===== src/rtl/fnd_scan_ctrl.sv =====
// fnd_scan_ctrl: multiplexed 7-segment scan controller with sequential double-dabble BCD conversion
module fnd_scan_ctrl #(
  parameter int CLK_HZ   = 100_000_000,
  parameter int SCAN_HZ  = 1000,
  parameter int N_DIGITS = 4,
  parameter int DATA_W   = 14,
  parameter int BLANK_LZ = 1
) (
  input  logic                clk,
  input  logic                reset,
  input  logic [DATA_W-1:0]   in_data,
  input  logic                in_valid,
  input  logic [N_DIGITS-1:0] dp_mask,
  input  logic                blank,
  output logic                busy,
  output logic                overflow,
  output logic [N_DIGITS-1:0] fnd_digit,
  output logic [7:0]          fnd_data
);
  localparam int SD  = CLK_HZ / SCAN_HZ < 2 ? 2 : CLK_HZ / SCAN_HZ;
  localparam int SW  = $clog2(SD);
  localparam int IW  = N_DIGITS > 1 ? $clog2(N_DIGITS) : 1;
  localparam int NB0 = (DATA_W * 302 + 999) / 1000 + 1;
  localparam int NB  = NB0 > N_DIGITS ? NB0 : N_DIGITS;
  localparam int CW  = $clog2(DATA_W + 1);
  localparam logic [63:0] LIM = 64'(10 ** N_DIGITS);
  localparam logic [7:0] SEG [16] = '{8'hC0, 8'hF9, 8'hA4, 8'hB0, 8'h99, 8'h92, 8'h82, 8'hF8,
                                      8'h80, 8'h90, 8'hFF, 8'hFF, 8'hFF, 8'hFF, 8'hFF, 8'hFF};
  typedef enum logic [1:0] {IDLE, SHIFT, LOAD} st_t;
  st_t                  st_q, st_d;
  logic [SW-1:0]        scan_q, scan_d;
  logic [IW-1:0]        idx_q, idx_d;
  logic [DATA_W-1:0]    bin_q, bin_d, pval_q, pval_d, cap;
  logic [4*NB-1:0]      bcd_q, bcd_d, adj;
  logic [4*N_DIGITS-1:0] disp_q, disp_d;
  logic [CW-1:0]        cnt_q, cnt_d;
  logic                 pend_q, pend_d, ovc_q, ovc_d, ovf_q, ovf_d;
  logic [N_DIGITS-1:0]  lz;
  logic [3:0]           nib;
  logic [7:0]           seg;
  logic                 z, blk;
  always_ff @(posedge clk) begin
    if (reset) begin
      st_q   <= IDLE;
      scan_q <= '0;
      idx_q  <= '0;
      bin_q  <= '0;
      pval_q <= '0;
      bcd_q  <= '0;
      disp_q <= '0;
      cnt_q  <= '0;
      pend_q <= 1'b0;
      ovc_q  <= 1'b0;
      ovf_q  <= 1'b0;
    end else begin
      st_q   <= st_d;
      scan_q <= scan_d;
      idx_q  <= idx_d;
      bin_q  <= bin_d;
      pval_q <= pval_d;
      bcd_q  <= bcd_d;
      disp_q <= disp_d;
      cnt_q  <= cnt_d;
      pend_q <= pend_d;
      ovc_q  <= ovc_d;
      ovf_q  <= ovf_d;
    end
  end
  always_comb begin
    scan_d = scan_q == SW'(SD - 1) ? '0 : scan_q + 1'b1;
    idx_d  = scan_q != SW'(SD - 1) ? idx_q : idx_q == IW'(N_DIGITS - 1) ? '0 : idx_q + 1'b1;
    adj    = bcd_q;
    for (int j = 0; j < NB; j++)
      adj[4*j+:4] = bcd_q[4*j+:4] >= 4'd5 ? bcd_q[4*j+:4] + 4'd3 : bcd_q[4*j+:4];
    cap    = in_valid ? in_data : pval_q;
    st_d   = st_q;
    bin_d  = bin_q;
    bcd_d  = bcd_q;
    cnt_d  = cnt_q;
    pend_d = pend_q;
    pval_d = pval_q;
    ovc_d  = ovc_q;
    ovf_d  = ovf_q;
    disp_d = disp_q;
    if (st_q != IDLE && in_valid) begin
      pend_d = 1'b1;
      pval_d = in_data;
    end
    case (st_q)
      IDLE: if (in_valid || pend_q) begin
        bin_d  = cap;
        bcd_d  = '0;
        cnt_d  = '0;
        pend_d = 1'b0;
        ovc_d  = 64'(cap) >= LIM;
        st_d   = SHIFT;
      end
      SHIFT: begin
        bcd_d = {adj[4*NB-2:0], bin_q[DATA_W-1]};
        bin_d = bin_q << 1;
        cnt_d = cnt_q + 1'b1;
        st_d  = cnt_q == CW'(DATA_W - 1) ? LOAD : SHIFT;
      end
      LOAD: begin
        disp_d = bcd_q[4*N_DIGITS-1:0];
        ovf_d  = ovc_q;
        st_d   = IDLE;
      end
      default: st_d = IDLE;
    endcase
  end
  // lz[i] is set when digit i and every digit above it are zero
  always_comb begin
    z  = 1'b1;
    lz = '0;
    for (int j = N_DIGITS - 1; j >= 0; j--) begin
      z     = z && disp_q[4*j+:4] == 4'd0;
      lz[j] = z;
    end
    nib       = disp_q[4*idx_q+:4];
    blk       = BLANK_LZ != 0 && idx_q != '0 && lz[idx_q];
    seg       = ovf_q ? 8'hBF : blk ? 8'hFF : SEG[nib];
    fnd_data  = {seg[7] & ~dp_mask[idx_q], seg[6:0]};
    fnd_digit = blank ? '1 : ~(N_DIGITS'(1) << idx_q);
  end
  assign busy     = st_q != IDLE;
  assign overflow = ovf_q;
endmodule


===== config.mk =====
export PLATFORM = ihp-sg13g2
export DESIGN_NAME = fnd_scan_ctrl
export DESIGN_NICKNAME = d
export VERILOG_FILES = /design/src/rtl/fnd_scan_ctrl.sv
export SDC_FILE = /design/constraint.sdc
export NUM_CORES = 1
export LEC_CHECK = 0
export ABC_AREA = 1
export BUFFER_PORTS_ARGS = -buffer_cell sg13g2_buf_2
export CAP_MARGIN = 0
export CORE_MARGIN = 22
export CORE_UTILIZATION = 25
export DETAILED_ROUTE_END_ITERATION = 7
export GPL_TIMING_DRIVEN = 0
export MAX_ROUTING_LAYER = Metal4
export PLACE_DENSITY = 0.47
export RECOVER_POWER = 25
export SLEW_MARGIN = 25
export SYNTH_ARGS = -nofsm -noshare
export SYNTH_HDL_FRONTEND = slang
export SYNTH_SLANG_ARGS = --single-unit

===== constraint.sdc =====
create_clock -name clk -period 2.6 [get_ports clk]
set_input_delay 0 -clock clk [delete_from_list [all_inputs] [get_ports clk]]
set_output_delay 0 -clock clk [all_outputs]
set_load 0.02 [all_outputs]

# Yosys cells after proc, flatten, opt, wreduce, memory -nomap -nowiden
# Memories as Yosys holds them, arrays and structs flattened.
# Cells that the tools add are included.
dict set report op_classes {
  addsub 9
  multipliers 0
  div_mod_pow 0
  order_cmp 9
  eq_ne 7
  n_shift 2
  mux 29
  bitwise_logic 4
  n_reduce_logical 17
}
# op n
set op_table {}
lappend op_table {{case mux 24 bit (2 select lines)} 1}
lappend op_table {{two-way mux 8 bit} 4}
lappend op_table {{two-way mux 14 bit} 2}
lappend op_table {{two-way mux 4 bit} 7}
lappend op_table {{case mux 14 bit (2 select lines)} 1}
lappend op_table {{greater-or-equal comparator 4 x 3 -> 1 bit (second input constant)} 6}
lappend op_table {{two-way mux 24 bit} 1}
lappend op_table {{adder 4 x 2 -> 4 bit (second input constant)} 5}
lappend op_table {{adder 17 x 1 -> 17 bit (second input constant)} 1}
lappend op_table {{equality test 17 bit (second input constant)} 1}
lappend op_table {{!= test 17 bit (second input constant)} 1}
lappend op_table {{logical NOT 4 bit} 4}
lappend op_table {{variable part select 16 x 5 -> 4 bit} 1}
lappend op_table {{greater-or-equal comparator 14 bit (second input constant)} 1}
lappend op_table {{case mux 4 bit (2 select lines)} 1}
lappend op_table {{two-way mux 2 bit} 3}
lappend op_table {{nonzero test 2 bit} 3}
lappend op_table {{greater-or-equal comparator 5 bit (second input constant)} 1}
lappend op_table {{logical AND 1 bit} 5}
lappend op_table {{two-way mux 1 bit} 5}
lappend op_table {{inverter 4 -> 5 bit} 1}
lappend op_table {{adder 4 x 1 -> 4 bit (second input constant)} 1}
lappend op_table {{binary-select mux 1 bit (select 2 bit)} 2}
lappend op_table {{equality test 2 bit (second input constant)} 2}
lappend op_table {{other kinds (16)} 17}
dict set report word_totals {
  reg_bits 96
  latchBits 0
  ram_bits 0
  romBits 128
  input_bits 22
  out_inout_bits 14
  wordCells 89
  n_memories 1
}
# memory depth word_bits read_ports rd_ports_with_merged_regs write_ports line
set memory_table {}
lappend memory_table {{(name not given)} 16 8 1 0 0 122} ;# seg = ovf_q ? 8'hBF : blk ? 8'hFF : SEG[nib];

# Depth between registers and ports, before layout
# Gate-level depths: netlist of the first run.
dict set report depth {
  depth_word 10
  depth_mapped 10
  depth_no_buf 9
}

# Least setup slack after synthesis of the first run
# No wires, ideal clock.
dict set report synth_path {
  kind {register -> register}
  from {reg scan_q[0]}
  to {reg scan_q[16]}
  setup_time_ps 119
  t_arrival_ps 1198
  required_time_ps 2481
  slack_ps 1283
  stages_incl_launch_ff 10
  path_buffers 0
  period_less_slack_ps 1317
  cell_sequence {dfrbpq_1 > nand2_2 > nor3_2 > nand4_1 > nor3_2 > nand4_1 > nor3_2 > nand2_2 > nand2b_2 > nor2b_2}
}
dict set report synth_via {
  elab_chain_len 2
  word_cells_on_any_way 3
  cone_classes {add/sub (1); eq/ne (1); reduce/logical (1)}
}
# item line
set synth_rtl {}
lappend synth_rtl {{start: declaration} 31} ;# logic [SW-1:0] scan_q, scan_d;
lappend synth_rtl {{start signal: assignment} 57} ;# scan_q <= scan_d;
lappend synth_rtl {{branches (longest 2 deep; another with adder 17 x 1 -> 17 bit)} n/a}
# Parallel ways; which one is timed is not known.
# A chain may end at the register's enable or synchronous reset.

# Worst setup path in the final report of the first run
# Ends and elaborated chain as after synthesis.

==> impl_metrics.ini, run 1 <==
[die]
die-height_um = 224
core_area_mm2 = 0.0319
io_pins = 36
dieArea_mm2 = 0.0501
die_x_um = 224
start_util_pct = 25.4
num_rows = 47
nWellTaps = 0

[critical_path]
crit_path_end_kind = register
max_stage_delay_ns = 0.34
cp-start-kind = register
arrival_ns = 2.04
crit_chain = nand2_1, nor3_1, nand4_1, nor3_1, nand4_1, nor3_2, nand2_2, nand2b_2, nor2b_2
worst-path-max-fanout = 5
cp_slowest_cell = nor3_1
crit_type = reg2reg
critPathRequiredTime_ns = 2.78

[clock_network]
cts_setup_buffers = 0
root_buffer = buf_8
cts_tree = done
cts.sinks = 88
h-tree-depth = 4
cts_buffers = 17
clk_latency_ns = 0.30
cts_hold_buf = 16
path_clk_slew_ns = 0.03
cts_resized = 0
cts_buffer_depth = 2

[status]
outcome = complete, but fails checks
violations = fanout limit

[placed_design]
gp_congestion = 0.588
placed_cell_area_mm2 = 0.00920
port_buffers = 34
place_ws_ns = 1.00
dp_hpwl_um = 13300
placedCellCount = 692

[timing]
fin_ws_ns = 0.743
rsz0062_at_grt = false
setup_tns_ns = 0
drv_fanout = 1
setup_viol = 0
fin_crit_ns = 1.86
fmax_ghz = 0.539
relSlewSlack_pct = 86.1
fin_crit_sh_pct = 71.4
drv_slew = 0
hold_violations = 0
worst_pin_slew_ns = 0.348
skew_ns = 0.00391

[cells_and_area]
multiInputGateArea_mm2 = 0.00315
finalInstanceArea_mm2 = 0.0102
layout-drive-gt1-share_pct = 6.55
fin_util_pct = 32.1
antenna_cells = 0
regArea_mm2 = 0.00431
fillerInstances = 2164
stdcell_count = 733
layout.nets = 749
area.growth.synth_to_final_pct = 26.3

[yosys]
yosysSeqAreaShare_pct = 53.3
syn_area_mm2 = 0.00809
synth.avg_cell_area_um2 = 14.8
yosys.area.top_type = dfrbpq_1
yosysTopAreaCellShare_pct = 53.3
synth_cell_types = 25
ys_warn_count = 1
yosys_most_used_dff = dfrbpq_1
synth_area_leaders = dfrbpq_1, a21oi_1, nor2_1
synth-seq-cells = 88
syn_inst = 548

[global_routing]
overflow = 0
grt_max_degree = 17
grt_pass1_vias = 4132
grt_pass1_wl_um = 26400
grt_usage_pct = 6.34
antenna_found_initial = 0

[detailed_routing]
drt_wl_total_um = 16700
via_count = 4059
vias_per_cell = 5.54
post-route-drc-count = 0
detail-route-antenna-nets = 0
avgRoutedWirePerCell_um = 22.8
dr.pass1.iters = 4
drtIter0Drc = 172

[worst_hold_path]
hold_path_class = in2reg

[pwr]
ir_drop_uv = 8780
p_per_area_mw_per_mm2 = 334
leakage_nw = 1390

[job]
drv_cap = 0
## routing by layer
layer / global-route usage [%] / wire length (um) / part of all wire [%]
Metal2: 12.2 / 9520 / 57
Metal3: 6.74 / 6750 / 40
Metal4: 0 / 447 / 2.7
Metal5: - / 0 / 0
## logic make-up after synthesis
kind of cell / count (synthesis) / synth area share (%)
AO/OA/AOI/OAI: 152 / 18.4
XOR/XNOR: 3 / 0.538
buffers and inverters: 104 / 7.53
flip-flops: 88 / 53.3
other: 1 / 0.0897
AND/OR/NAND/NOR: 200 / 20.1
## per-stage QoR
step	hold WS (ns)	power (mW)
after CTS	0.231	3.45
after global routing	0.247	3.52
after global placement	0.175	2.04
after detailed placement	0.182	2.05
after floorplan	0.0995	1.99
final	0.254	3.41
## layout make-up
type                       instances  area share [%]
sequential                        88            42.2
multi-input combinational        355            30.8
clock buffer                      17            7.33
timing repair buffer              73            7.08
tie                               88            6.25
inverter                          80            4.26
buffer                            24            1.70
clock inverter                     8           0.426
## report_power, final
part           switching [mW]  total, mW  internal [mW]
clock                   0.431       1.36          0.930
combinational           0.105      0.161         0.0561
sequential             0.0109       1.89           1.88
total                   0.547       3.41           2.86
## critical path, delay by kind of cell (launching register included)
kind             cells  cell delay, ns
and+or+nand+nor      9            1.54
DFF                  1            0.19
## Yosys cell counts, types with 4 or more instances
| library cell | number |
|---|---|
| dfrbpq_1 | 88 |
| inv_1 | 80 |
| nor2_1 | 74 |
| a21oi_1 | 64 |
| nand2_1 | 62 |
| o21ai_1 | 57 |
| buf_1 | 24 |
| nor3_1 | 23 |
| a221oi_1 | 14 |
| a22oi_1 | 13 |
| nand3_1 | 11 |
| nand4_1 | 7 |
| nor2b_1 | 6 |
| a21o_1 | 4 |
## state kept, by name, summed over array words and instances (netlist names)
name,cells
bcd_q,16
pval_q,14
overflow,1
pend_q,1
disp_q,16
bin_q,14
idx_q,2
scan_q,17
st_q,2
cnt_q,4
ovc_q,1
## final timing paths
path / start / to / slack, ns / depth (start not counted)
max: scan_q[0] / scan_q[16] / 0.74 / 9
min: in_data[13] / pval_q[13] / 0.25 / 4
max reg2reg: scan_q[0] / scan_q[16] / 0.74 / 9
min reg2reg: scan_q[0] / scan_q[0] / 0.27 / 1
## cells in the final DEF (no fill, tap or decap), drive strengths merged
master / instances
buf: 98
a21o: 4
and3: 2
nand3b: 1
nor3: 26
dfrbpq: 88
nand4: 7
dlygate4sd3: 16
tiehi: 88
o21ai: 57
nor4: 1
nand3: 11
nand2: 64
a221oi: 14
inv: 88
nand2b: 4
a22oi: 13
nor2b: 7
a21oi: 64
and2: 3
nor2: 74
xnor2: 3
Power figures use the tool's default switching activity.
==> inputs of run 2 (changes only) <==
- PLACE_DENSITY: 0.47 -> 0.49
- clock period: 2.6 -> 1.5 ns (I/O delays scaled with it)
==> impl_metrics.ini, run 2 (synthesis results as in run 1) <==
[cells_and_area]
antenna_cells = 0
layout-drive-gt1-share_pct = 10.8
layout_commonest_cell = tiehi
finalInstanceArea_mm2 = 0.0104
fin_util_pct = 32.6
largest_reg_flops = 17
final_cell_mix = tiehi, inv_1, dfrbpq_1
fillerInstances = 2186
regMostFlops = scan_q
layout.nets = 760
area.growth.synth_to_final_pct = 28.4
reg_top3 = scan_q x17, bcd_q x16, disp_q x16
stdcell_count = 744

[timing]
rsz0062_at_grt = true
drv_fanout = 1
fmax_ghz = 0.718
skew_ns = 0.00680
hold_violations = 0
setup_tns_ns = 0
relSlewSlack_pct = 90.6
worst_pin_slew_ns = 0.236
fin_crit_ns = 1.39
drv_slew = 0
fin_ws_ns = 0.108
fin_crit_sh_pct = 92.8
setup_viol = 0
holdWs_ns = 0.0468

[detailed_routing]
detail-route-antenna-nets = 0
via_count = 3969
drt_wl_total_um = 15900
top_layer = Metal4
dr_wl_metal3_um = 6740
wl_metal2_um = 8810
dr.pass1.iters = 4
vias_per_cell = 5.33
post-route-drc-count = 0
metal4_length_um = 367
drtIter0Drc = 163
avgRoutedWirePerCell_um = 21.4

[global_routing]
grt_max_degree = 17
grt_usage_pct = 6.08
grt_pass1_vias = 4116
overflow = 0
antenna_found_initial = 0
grt_pass1_wl_um = 25300

[critical_path]
worst-path-max-fanout = 4
crit_start = scan_q[0]
r2r_slack_ns = 0.11
rr_worst_depth = 9
r2r_start = scan_q[0]
critPathRequiredTime_ns = 1.68
r2r-end = scan_q[16]
cp-start-kind = register
arrival_ns = 1.57
crit_type = reg2reg
crit_path_end_kind = register

[worst_hold_path]
holdPathStages = 3
worstHoldEndpoint = pend_q
hold_path_class = in2reg
min_from = in_valid

[die]
dieArea_mm2 = 0.0501
nWellTaps = 0
num_rows = 47
core_area_mm2 = 0.0319
die-height_um = 224
start_util_pct = 25.4
io_pins = 36
die_x_um = 224

[pwr]
p_per_area_mw_per_mm2 = 569
p_total_mw = 5.91
ir_drop_uv = 8040
leakage_nw = 1370

[clock_network]
cts_buffers = 17
root_buffer = buf_8
cts.sinks = 88
cts_buffer_depth = 2
path_clk_slew_ns = 0.03
h-tree-depth = 4
cts_tree = done
clk_latency_ns = 0.30

[placed_design]
place_ws_ns = -0.0354
gp_congestion = 0.579
dp_hpwl_um = 12300
placed_cell_area_mm2 = 0.00920
placedCellCount = 692
port_buffers = 34

[status]
outcome = complete, but fails checks
violations = fanout limit

[job]
drv_cap = 0
-- run 2: cell count changes in the layout (fill, tap and decap cells not counted), moves of 3 or more --
cell,previous run,this run
buf_2,27,36
nor2_1,74,67
nor2_2,0,7
dfrbpq_1,88,84
dfrbpq_2,0,4
inv_1,88,84
buf_1,54,57
inv_2,0,3
-- run 2: per-layer routing --
layer / track usage, % / vias up
Metal4: 0.192 / 0
Metal5: - / -
Metal3: 6.91 / 56
Metal2: 10.9 / 1719
Metal1: - / 2194
-- run 2: critical path: stages, from the launching register on --
cell	delay (ns)
dfrbpq_2	0.19
nand2_2	0.06
nor3_2	0.15
nand4_1	0.16
nor3_2	0.15
nand4_1	0.17
nor3_2	0.18
nand2_2	0.09
nand2b_2	0.03
nor2b_2	0.09
-- run 2: worst max path at each step --
stage | to | cells after the start
after floorplan | scan_q[16] | 9
after global placement | scan_q[16] | 9
after detailed placement | scan_q[16] | 9
after CTS | scan_q[14] | 11
after global routing | scan_q[16] | 9
final | scan_q[16] | 9
-- run 2: area by class of cell --
class                           count  area [um2]  area share, %
Tie cell                           88         639           6.15
Clock buffer                       17         749           7.21
Buffer                             23         167           1.61
Timing Repair Buffer               85         818           7.87
Multi-Input combinational cell    355        3210           30.9
Sequential cell                    88        4320           41.6
Inverter                           80         446           4.30
Clock inverter                      8        43.5          0.419
-- run 2: report_power, final --
group          total (mW)  internal, mW  switching, mW
Combinational       0.276        0.0979          0.178
Sequential           3.27          3.25         0.0178
Clock                2.36          1.61          0.749
-- run 2: what timing repair did --
action	in CTS	in global routing
hold buffers	15	0
hold endpoints to repair	21	0
setup buffers	2	11
gates resized for setup	8	16
setup endpoints to repair	10	28
pin swaps	2	13
==> inputs of run 3 (changes only) <==
- CAP_MARGIN: 0 -> not set
- CORE_ASPECT_RATIO: not set -> 0.8
- CORE_UTILIZATION: 25 -> 50
- PLACE_DENSITY: 0.49 -> 0.8
==> impl_metrics.ini, run 3 (synthesis results as in run 1) <==
[clock_network]
cts_buffers = 17
h-tree-depth = 4
cts.sinks = 88
cts_tree = done
path_clk_slew_ns = 0.03
clk_latency_ns = 0.30
cts_buffer_depth = 2
root_buffer = buf_8

[die]
num_rows = 29
die_x_um = 186
core_area_mm2 = 0.0156
start_util_pct = 52.0
die-height_um = 158
dieArea_mm2 = 0.0294
nWellTaps = 0
io_pins = 36

[global_routing]
grt_usage_pct = 11.3
grt-busiest-layer = Metal2
antenna_found_initial = 0
grt_pass1_wl_um = 27300
grt_use_metal3_pct = 11.5
grt_pass1_vias = 4325
overflow = 0
grt_use_metal2_pct = 21.2
grt_max_degree = 17
metal4_usage_pct = 1.20

[timing]
fmax_ghz = 0.671
worst_pin_slew_ns = 0.231
drv_fanout = 1
fin_crit_sh_pct = 99.4
skew_ns = 0.00551
relSlewSlack_pct = 90.8
drv_slew = 0
hold_violations = 0
setup_viol = 0
rsz0062_at_grt = true
fin_ws_ns = 0.00940
holdWs_ns = 0.0533
fin_crit_ns = 1.49

[critical_path]
critPathRequiredTime_ns = 1.68
arrival_ns = 1.67
cp-start-kind = register
worst-path-max-fanout = 4
crit_path_end_kind = register
rr_worst_depth = 9
crit_type = reg2reg

[cells_and_area]
layout-drive-gt1-share_pct = 10.7
area.growth.synth_to_final_pct = 28.7
antenna_cells = 0
regMostFlops = scan_q
largest_reg_flops = 17
regArea_mm2 = 0.00432
layout_commonest_cell = tiehi
layout.nets = 762
finalInstanceArea_mm2 = 0.0104
fillerInstances = 735
final_cell_mix = tiehi, dfrbpq_1, inv_1
fin_util_pct = 66.9
reg_top3 = scan_q x17, bcd_q x16, disp_q x16
multiInputGateArea_mm2 = 0.00322

[detailed_routing]
vias_per_cell = 5.76
via_count = 4295
post-route-drc-count = 0
detail-route-antenna-nets = 0
dr.pass1.iters = 5
drt_wl_total_um = 16800
drtIter0Drc = 294
avgRoutedWirePerCell_um = 22.5

[pwr]
ir_drop_uv = 6390
p_per_area_mw_per_mm2 = 567
leakage_nw = 388

[worst_hold_path]
holdPathStages = 3
hold_path_class = in2reg

[status]
outcome = complete, but fails checks
violations = fanout limit

[job]
drv_cap = 0

[placed_design]
place_ws_ns = -0.0246
port_buffers = 34
gp_congestion = 0.588
placed_cell_area_mm2 = 0.00920
dp_hpwl_um = 12000
-- run 3: cell count changes in the layout (fill, tap and decap cells not counted), sizes merged --
| cell | delta |
|---|---|
| buf | +2 |
-- run 3: cell type report --
type	instances	area share, %
timing repair buffer	87	8.05
inverter	80	4.27
multi-input combinational	355	30.9
clock buffer	17	7.20
sequential	88	41.5
tie	88	6.13
clock inverter	8	0.418
buffer	23	1.60
-- run 3: repair_timing --
item / in CTS / in global routing
hold buffers: 15 / 0
hold endpoints to repair: 22 / 0
gates resized for setup: 7 / 18
pin swaps: 1 / 11
endpoints found under the setup margin: 9 / 30
setup buffers: 1 / 14
-- run 3: metal layers --
metal / up-vias / routed length (um)
Metal1: 2200 / -
Metal2: 1905 / 8860
Metal3: 190 / 6610
Metal4: 0 / 1330
Metal5: - / 0
-- run 3: final timing paths --
path              startpoint         end  slack, ns
setup reg to reg   scan_q[0]  scan_q[16]      0.009
hold / removal      in_valid      pend_q       0.05
setup / recovery   scan_q[0]  scan_q[16]      0.009
hold reg to reg    pval_q[1]   pval_q[1]       0.30
-- run 3: per-stage QoR --
stage	setup TNS, ns	power, mW	instances
global placement	0	3.52	669
global route	-0.471	6.07	746
finish	0	5.90	746
detailed placement	-0.0246	3.54	692
CTS	0	5.91	732
floorplan	0	3.45	635
-- run 3: report_power, final --
group          switching, mW  internal, mW
Clock                  0.734          1.61
Sequential            0.0205          3.25
Combinational          0.183        0.0991
-- run 3: critical path, stage by stage (launching register included) --
cell,delay [ns]
dfrbpq_2,0.19
nand2_2,0.07
nor3_2,0.14
nand4_1,0.21
nor3_2,0.18
nand4_1,0.18
nor3_2,0.18
nand2_2,0.09
nand2b_2,0.03
nor2b_2,0.09
